## src/rtl/fsm_slave.sv

```systemverilog
// fsm_slave: slave-side control FSM for the thermostat link.
// Sequences the receive FIFO: "mem" stores one UART byte then clears the
// receiver; "leg" drains the FIFO until empty.
// Optional build macro FSM_TIMEOUT_EN adds a watchdog on MEM and LEG that
// returns to IDLE after TIMEOUT_CYCLES cycles without the exit condition.
module fsm_slave #(
    parameter int TIMEOUT_CYCLES = 1024,
    parameter int STATE_W        = 2
) (
    input  logic clk,
    input  logic rst,
    input  logic mem,
    input  logic leg,
    input  logic empty,
    input  logic o_RX_DV,
    output logic clear,
    output logic insert,
    output logic remove
);

    typedef enum logic [STATE_W-1:0] {
        IDLE  = STATE_W'(0),
        MEM   = STATE_W'(1),
        CLEAR = STATE_W'(2),
        LEG   = STATE_W'(3)
    } state_t;

    state_t state, state_nxt;
    logic   clear_c, insert_c, remove_c;
    logic   timeout;

`ifdef FSM_TIMEOUT_EN
    localparam int CNT_W = $clog2(TIMEOUT_CYCLES) + 1;
    logic [CNT_W-1:0] cnt;

    // Watchdog: held at zero outside MEM/LEG so it starts from zero on entry.
    always_ff @(posedge clk) begin
        if (!rst)
            cnt <= '0;
        else if (state == MEM || state == LEG)
            cnt <= cnt + 1'b1;
        else
            cnt <= '0;
    end

    assign timeout = (cnt == CNT_W'(TIMEOUT_CYCLES - 1));
`else
    assign timeout = 1'b0;
`endif

    // State register; reset forces IDLE.
    always_ff @(posedge clk) begin
        if (!rst)
            state <= IDLE;
        else
            state <= state_nxt;
    end

    // Next-state and Mealy outputs; a normal exit beats the watchdog.
    always_comb begin
        state_nxt = IDLE;
        clear_c   = 1'b0;
        insert_c  = 1'b0;
        remove_c  = 1'b0;
        case (state)
            IDLE: begin
                if (mem)
                    state_nxt = MEM;
                else if (leg)
                    state_nxt = LEG;
                else
                    state_nxt = IDLE;
            end
            MEM: begin
                insert_c = o_RX_DV;
                if (o_RX_DV)
                    state_nxt = CLEAR;
                else if (timeout)
                    state_nxt = IDLE;
                else
                    state_nxt = MEM;
            end
            CLEAR: begin
                clear_c   = 1'b1;
                state_nxt = IDLE;
            end
            LEG: begin
                remove_c = ~empty;
                if (empty || timeout)
                    state_nxt = IDLE;
                else
                    state_nxt = LEG;
            end
            default: begin
                // Unused encodings (only possible with wider STATE_W) recover.
                state_nxt = IDLE;
            end
        endcase
    end

    // Outputs are suppressed while reset is held so nothing leaks mid-reset.
    assign clear  = rst & clear_c;
    assign insert = rst & insert_c;
    assign remove = rst & remove_c;

endmodule

```

## config.mk

```make
export PLATFORM = asap7
export DESIGN_NAME = fsm_slave
export DESIGN_NICKNAME = d
export VERILOG_FILES = /design/src/rtl/fsm_slave.sv
export SDC_FILE = /design/constraint.sdc
export NUM_CORES = 1
export LEC_CHECK = 0
export BUFFER_PORTS_ARGS = -buffer_cell BUFx4_ASAP7_75t_R
export CORE_AREA = 1 1 5.1 5.3
export CORNER = TC
export CTS_CLUSTER_SIZE = 14
export DETAILED_ROUTE_END_ITERATION = 16
export DIE_AREA = 0 0 6.1 6.3
export RECOVER_POWER = 50
export SLEW_MARGIN = 10
export SYNTH_ARGS = -nofsm -noshare
export SYNTH_HDL_FRONTEND = slang
export SYNTH_SLANG_ARGS = --single-unit
```

## constraint.sdc

```tcl
# times in ps, capacitances in fF
create_clock -name clk -period 200 [get_ports clk]
set_input_delay 20 -clock clk [delete_from_list [all_inputs] [get_ports clk]]
set_output_delay 20 -clock clk [all_outputs]
set_load 3 [all_outputs]
```

After elaboration in Yosys (flattened, before gate mapping)
Index checks and enable logic that the tools add are counted.
{"block": "word_totals", "output_inout_bits": 3, "elab_cells": 17, "in_bits": 6, "reg_bits": 2}
{"block": "classes", "n_eq_ne": 3, "muxes": 8, "reduce_logical": 1, "bitwise": 4}
{"operator": "2-to-1 mux 2 bit", "count": 4}
{"operator": "case mux 2 bit (4 select lines)", "count": 1}
{"operator": "equality test 2 bit (second input constant)", "count": 2}
{"operator": "bitwise AND 1 bit", "count": 3}
{"operator": "2-to-1 mux 1 bit", "count": 3}
{"operator": "equality test 2 x 1 -> 1 bit (second input constant)", "count": 1}
{"operator": "logical NOT 2 bit", "count": 1}
{"operator": "NOT 1 bit", "count": 1}

Longest topological paths before layout
Gate-level depths: netlist (run 1).
{"block": "logic_depth", "depth_word": 3, "depth_mapped": 3, "depth_no_buf": 3}

Least setup slack after synthesis (run 1)
Ideal clock, no wire load.
{"block": "synth_path", "path_kind": "flip-flop to flip-flop", "startpoint": "register state[1]", "endpoint": "register state[0]", "setup_time_ps": 16.9, "synth_period_minus_slack_ps": 149.4, "n_path_buf": 0, "arrival_time_ps": 132.4, "slack_ps": 50.6, "path_stages_with_launch": 4, "t_required_ps": 183.1, "cell_sequence": "DFFHQNx1 > OA21x2 > AND3x1 > AO21x2"}
{"block": "synth_between", "elab_chain_cells": 2, "word_cells_on_any_way": 5, "classes_between": "3 x eq/ne; 1 x mux; 1 x reduce/logical"}
{"element": "start: declaration", "line": "28", "source": "state_t state, state_nxt;"}
{"element": "start signal: assignment", "line": "56", "source": "state <= state_nxt;"}
{"element": "equality test 2 bit (tied with other cells)", "line": "65", "source": "case (state)"}
{"element": "case mux 2 bit (4 select lines) (*)", "line": "65"}
Mark *: on every way between the ends. The rest lies on a longest branch, timed or not.
A chain may end at the register's enable or synchronous reset.

Worst setup path after layout (run 1)
{"block": "layout_path", "startpoint": "register state[0]", "endpoint": "output port insert"}
{"block": "layout_between", "elab_chain_cells": 3}
{"element": "equality test 2 x 1 -> 1 bit", "line": "65"}
{"element": "2-to-1 mux 1 bit", "line": "65"}
{"element": "bitwise AND 1 bit", "line": "103", "source": "assign insert = rst & insert_c;"}
{"element": "end: declaration", "line": "17", "source": "output logic insert,"}
Every way passes these cells.

==> flow_summary_export.csv, run 1 <==
group,metric,value,unit
timing,hold_violations,0,
power,pwr-share-comb,28.0,%
clock_tree,cts_buffer_depth,2,
timing,fmax,4.977,GHz
cells_and_area,synthToLayoutAreaGrowth,108.5,%
global_route,grt_pass1_wl,77,um
drt,drt-initial-drc-count,9,
floorplan,core_area,16.40,um2
drt,wl_per_cell,0.7667,um
drt,wl_m4,4,um
timing,layout_min_cycle_time,200.9,ps
worst_hold_path,hold_path_class,"in -> reg",
power,leakagePower,3.365,nW
drt,drt_wl_total,46,um
place,routabilityCongestion,0.4573,
timing,worst_slew_pin_slew,44.80,ps
clock_tree,clk_pin_slew,7,ps
timing,rsz0062_at_grt,"true",
synth,synth-seq-area-share,31.01,%
floorplan,die-area,38.43,um2
synth,yosysTopAreaCellShare,31.01,%
synth,synth_cells,18,
cells_and_area,regMostFlops,"state",
cells_and_area,final_cell_mix,"7 x BUFx4, 4 x INVx1, 4 x AND3x1",
timing,setup_tns,-0.9431,ps
synth,synth_nets,24,
critical_path,start_kind,"flop",
critical_path,critPathArrivalTime,181,ps
floorplan,die_y,6.300,um
synth,synth_area_leader_cell,"DFFHQNx1",
place,port_buffers,8,
floorplan,die_w,6.100,um
floorplan,rows,15,
clock_tree,ctsHoldBuffers,0,
cells_and_area,drive_gt1_share,53.33,%
drt,drc_errors,0,
drt,ant_nets,0,
clock_tree,root_buffer,"BUFx2",
timing,period_share,100.5,%
critical_path,path_class,"reg -> out",
cells_and_area,top_regs,"state (2)",
critical_path,crit_fanout,4,
synth,synth_seq_cells,2,
drt,dr.pass1.iters,2,
global_route,grt_use_total,1.826,%
clock_tree,htreeDepth,1,
timing,post-route-worst-setup-slack,-0.9431,ps
floorplan,pin_count,9,
synth,yosys_warnings,1,
timing,setup_viol,1,
global_route,grt_overflow_total,0,
place,dp_slack,32.41,ps
timing,maxSlewHeadroom,86.00,%
cells_and_area,diodes,0,
power,net-switching-power,13.53,uW
critical_path,crit_required,180,ps
synth,ys_types,9,
power,irDropWorstVdd,2111,uV
clock_tree,cts_tree,"done",
timing,finClkSkew,0.9159,ps
synth,netlist_area,1.881,um2
clock_tree,cts-buffers-inserted,3,
floorplan,start_util,11.47,%
drt,via_per_inst,3.233,
synth,synthTopCellsByArea,"DFFHQNx1 31%, AND3x1 19%, AO21x2 11%, AO21x1 9.3%, INVx1 9.3%",
outcome,violations,"negative setup slack",
cells_and_area,largest_register_ffs,2,
drt,maxUsedRoutingLayer,"M5",
drt,vias,194,
power,seqPwrFrac,31.2,%
critical_path,end_kind,"output pin",
clock_tree,cts.sinks,2,
power,p_clk_share,40.8,%
cells_and_area,nets,38,
power,power.density,13300,mW/mm2
clock_tree,insertion_delay,33,ps
synth,synth_area_per_cell,0.1045,um2
power,power,52.15,uW
cells_and_area,final_common_cell,"BUFx4",
job,drv_cap,0,
global_route,grt_start_max_net_pins,6,
global_route,grt_pass1_vias,208,
power,p_sw_share,25.94,%
outcome,outcome,"finished with violations",
drt,wl_m3,13,um
timing,final_max_slew_viol_count,0,
power,cell_internal_pwr,38.62,uW
drt,m2Wirelength,23,um
cells_and_area,nFillCells,82,
-- layout make-up --
| type | count | area (um2) | share of cell area, % |
|---|---|---|---|
| inverter | 4 | 0.1750 | 4.461 |
| clock buffer | 3 | 0.2187 | 5.576 |
| sequential | 2 | 0.5832 | 14.87 |
| multi-input combinational | 12 | 1.123 | 28.62 |
| tap | 30 | 0.8748 | 22.30 |
| timing repair buffer | 9 | 0.9477 | 24.16 |
-- path summary, 6_finish.rpt --
kind	startpoint	endpoint	slack [ps]	cells past startpoint
max	state[0]	insert	-0.9	4
min	rst	state[0]	37	3
max reg2reg	state[1]	state[0]	54	3
min reg2reg	state[0]	state[0]	82	2
-- critical path, stage by stage, from the launching register on --
cell and delay [ps]:
DFFHQNx1 58, INVx1 18, AND2x2 25, AND3x1 28, BUFx6f 19
-- logic make-up (layout without fill, tap and decap cells) --
| kind of cell | count (synthesis) | after routing | synth area share [%] |
|---|---|---|---|
| and+or+nand+nor | 7 | 7 | 34.11 |
| AOI/OAI and AO/OA | 5 | 5 | 25.58 |
| DFF | 2 | 2 | 31.01 |
| buffers and inverters | 4 | 16 | 9.302 |
-- power by group through the flow --
stage | registers [mW] | clock network (mW) | logic (mW)
6_report | 0.0163 | 0.0213 | 0.0146
5_1_grt | 0.0164 | 0.0227 | 0.0153
4_1_cts | 0.0163 | 0.0216 | 0.0146
3_5_place_dp | 0.0167 | 0 | 0.0131
3_3_place_gp | 0.0167 | 0 | 0.0132
2_1_floorplan | 0.0165 | 0 | 0.00822
-- cell usage after synthesis --
| library cell | number |
|---|---|
| AND3x1 | 4 |
| INVx1 | 4 |
| AO21x1 | 2 |
| AO21x2 | 2 |
| DFFHQNx1 | 2 |
| AND2x2 | 1 |
| AND5x1 | 1 |
| NOR2x1 | 1 |
| OA21x2 | 1 |
-- timing repair --
| item | 4_1_cts | 5_1_grt |
|---|---|---|
| endpoints found under the setup margin | 2 | 1 |
| cloned | 0 | 0 |
| setup buffers | 1 | 0 |
| pin swaps | 1 | 2 |
| resized for setup | 2 | 0 |
-- per-stage QoR --
| stage | utilization, % | cells | hold slack, ps | instance area, um2 |
|---|---|---|---|---|
| 4_1_cts | 23.91 | 60 | 36.25 | 3.922 |
| 3_5_place_dp | 21.78 | 56 | 70.91 | 3.572 |
| 6_report | 23.91 | 60 | 36.67 | 3.922 |
| 3_3_place_gp | 21.78 | 56 | 71.09 | 3.572 |
| 2_1_floorplan | - | 18 | 41.40 | 1.881 |
| 5_1_grt | 23.91 | 60 | 36.77 | 3.922 |
-- per-layer routing --
layer | GRT usage, % | up-vias
M5 | 2.720 | 0
M3 | 1.871 | 11
M4 | 1.032 | 3
M7 | 0 | -
M2 | 3.878 | 94
M1 | - | 86
M6 | 0 | 0
(Power assumes the default switching activity.)
==> inputs of run 2 (changes only) <==
--- a/config.mk
+++ b/config.mk
@@ -8,9 +8,11 @@
 export BUFFER_PORTS_ARGS = -buffer_cell BUFx4_ASAP7_75t_R
 export CORE_AREA = 1 1 5.1 5.3
 export CORNER = TC
-export CTS_CLUSTER_SIZE = 14
+export CTS_CLUSTER_SIZE = 12
 export DETAILED_ROUTE_END_ITERATION = 16
 export DIE_AREA = 0 0 6.1 6.3
+export GPL_TIMING_DRIVEN = 0
+export PLACE_DENSITY = 0.3
 export RECOVER_POWER = 50
 export SLEW_MARGIN = 10
 export SYNTH_ARGS = -nofsm -noshare
==> run 2 against run 1 <==
  * Via count is 10% higher
  * Critical path depth unchanged
  * Core utilization up 1.9 points
  * Setup slack improved by 8.0 ps
  * Combinational power rose by 23%
  * Global-route usage decreased by 0.14 points
  * Flip-flop and latch count did not move
  * Clock power is essentially flat
  * Sequential power about the same
  * Sequential share of layout area is 1.1 points lower
  * The run now ends clean
  * Critical endpoint unchanged
==> flow_summary_export.csv, run 2 (synthesized netlist as in run 1, its figures left out) <==
group,metric,value,unit
critical_path,ff2ff_setup_slack,31,ps
critical_path,start_kind,"flop",
critical_path,end_kind,"output pin",
timing,maxSlewHeadroom,85.08,%
drt,wl_m3,22,um
cells_and_area,multiInputGateArea,1.123,um2
timing,layout_min_cycle_time,193.0,ps
timing,finClkSkew,0.9427,ps
clock_tree,insertion_delay,32,ps
drt,wl_m4,6,um
drt,wl_per_cell,0.8281,um
global_route,grt_overflow_total,0,
power,power,55.18,uW
timing,setup_tns,0,ps
critical_path,path_cells,"INVx1 > AND2x2 > AND3x1 > BUFx4f",
timing,fmax,5.182,GHz
timing,final_max_slew_viol_count,0,
clock_tree,clk_pin_slew,7,ps
critical_path,ff2ff_path_depth,4,
cells_and_area,final_cell_mix,"7 x BUFx4, 4 x INVx1, 4 x AND3x1, 4 x BUFx2, 4 x BUFx3",
place,port_buffers,8,
global_route,grt_pass1_vias,203,
place,place_inst,56,
clock_tree,htreeDepth,1,
floorplan,die-area,38.43,um2
timing,setup_viol,0,
timing,rsz0062_at_grt,"false",
clock_tree,cts_tree,"done",
timing,period_share,96.48,%
cells_and_area,final_area,4.228,um2
cells_and_area,regMostFlops,"state",
clock_tree,cts-buffers-inserted,3,
critical_path,crit_required,180,ps
cells_and_area,stdcell_count,64,
power,irDropWorstVdd,2515,uV
floorplan,start_util,11.47,%
worst_hold_path,hold_path_class,"in -> reg",
drt,drc_errors,0,
drt,drt-initial-drc-count,3,
clock_tree,cts_buffer_depth,2,
clock_tree,root_buffer,"BUFx2",
drt,via_per_inst,3.344,
cells_and_area,nFillCells,95,
global_route,grt_pass1_wl,75,um
cells_and_area,largest_register_ffs,2,
worst_hold_path,hold_path_startpoint,"rst",
cells_and_area,drive_gt1_share,58.82,%
cells_and_area,final_common_cell,"BUFx4",
critical_path,reg2reg_to,"state[0]",
worst_hold_path,whs_endpoint,"state[0]",
critical_path,critPathArrivalTime,173,ps
timing,hold_violations,0,
critical_path,crit_path_max_incr_delay,53,ps
place,routabilityCongestion,0.4624,
cells_and_area,register_area,0.5832,um2
drt,ant_nets,0,
global_route,grt_start_max_net_pins,8,
drt,vias,214,
critical_path,path_class,"reg -> out",
floorplan,die_y,6.300,um
floorplan,core_area,16.40,um2
global_route,grt_use_total,1.691,%
cells_and_area,top_regs,"state (2)",
critical_path,crit_fanout,2,
cells_and_area,synthToLayoutAreaGrowth,124.8,%
drt,m2Wirelength,20,um
critical_path,slowest_stage,"DFFHQNx1",
drt,dr.pass1.iters,2,
floorplan,pin_count,9,
clock_tree,cts.sinks,2,
drt,drt_wl_total,53,um
critical_path,r2r_start,"state[1]",
worst_hold_path,hold_path_depth,3,
floorplan,rows,15,
cells_and_area,nets,42,
clock_tree,ctsHoldBuffers,0,
power,leakagePower,3.801,nW
outcome,outcome,"finished, final reports clean",
power,power.density,13050,mW/mm2
place,placed_cell_area,3.572,um2
timing,worst_slew_pin_slew,47.75,ps
job,drv_cap,0,
cells_and_area,diodes,0,
floorplan,die_w,6.100,um
==> run 2: cell count changes in the layout (fill, tap and decap cells not counted), sizes merged <==
cell  previous run  this run
BUF             12        16
==> run 2: power breakdown <==
group	switching, mW	internal (mW)
clock network	0.00620	0.0149
registers	0.00158	0.0144
logic	0.00644	0.0116
total	0.0142	0.0410
==> run 2: worst max-delay path by stage <==
stage                         from       end  slack, ps  cells past startpoint
final                     state[0]    insert          7                      4
after global routing      state[0]    insert          3                      4
after CTS                 state[0]    insert          2                      4
after detailed placement  state[0]    insert         29                      4
after global placement    state[0]    insert         29                      4
after floorplan           state[1]  state[0]         51                      3
==> run 2: area by class of cell <==
class | instances | share of cell area, %
well taps | 30 | 20.69
repair buffers | 13 | 29.66
inverters | 4 | 4.138
clock buffers | 3 | 5.172
multi-input cells | 12 | 26.55
flip-flops and latches | 2 | 13.79
==> run 2: metrics by stage <==
step                setup slack (ps)  hold WS (ps)  util [%]
floorplan                      50.61         41.40         -
global placement               28.53         71.55     21.78
detailed placement             28.54         70.62     21.78
CTS                            1.602         36.43     24.18
global route                   2.841         37.35     25.78
finish                         7.040         36.80     25.78
==> run 2: repair_timing <==
item	in CTS	in global routing
setup buffers	2	3
pin swaps	1	1
resized for setup	0	1
endpoints found under the hold margin	0	0
endpoints found under the setup margin	2	2
==> run 2: routing by layer <==
layer  vias to the layer above  part of all wire, %  global-route usage [%]
M7                           -                    0                       0
M5                           0                  3.8                   1.632
M6                           0                    0                       0
M4                           4                   11                  0.8028
M2                         103                   38                   3.360
M3                          13                   42                   2.685
M1                          94                    -                       -
==> run 2: critical path, delay by kind of cell (launching register included) <==
kind | cells | cell delay (ps)
simple gates | 2 | 50
flops | 1 | 53
buf+inv | 2 | 37
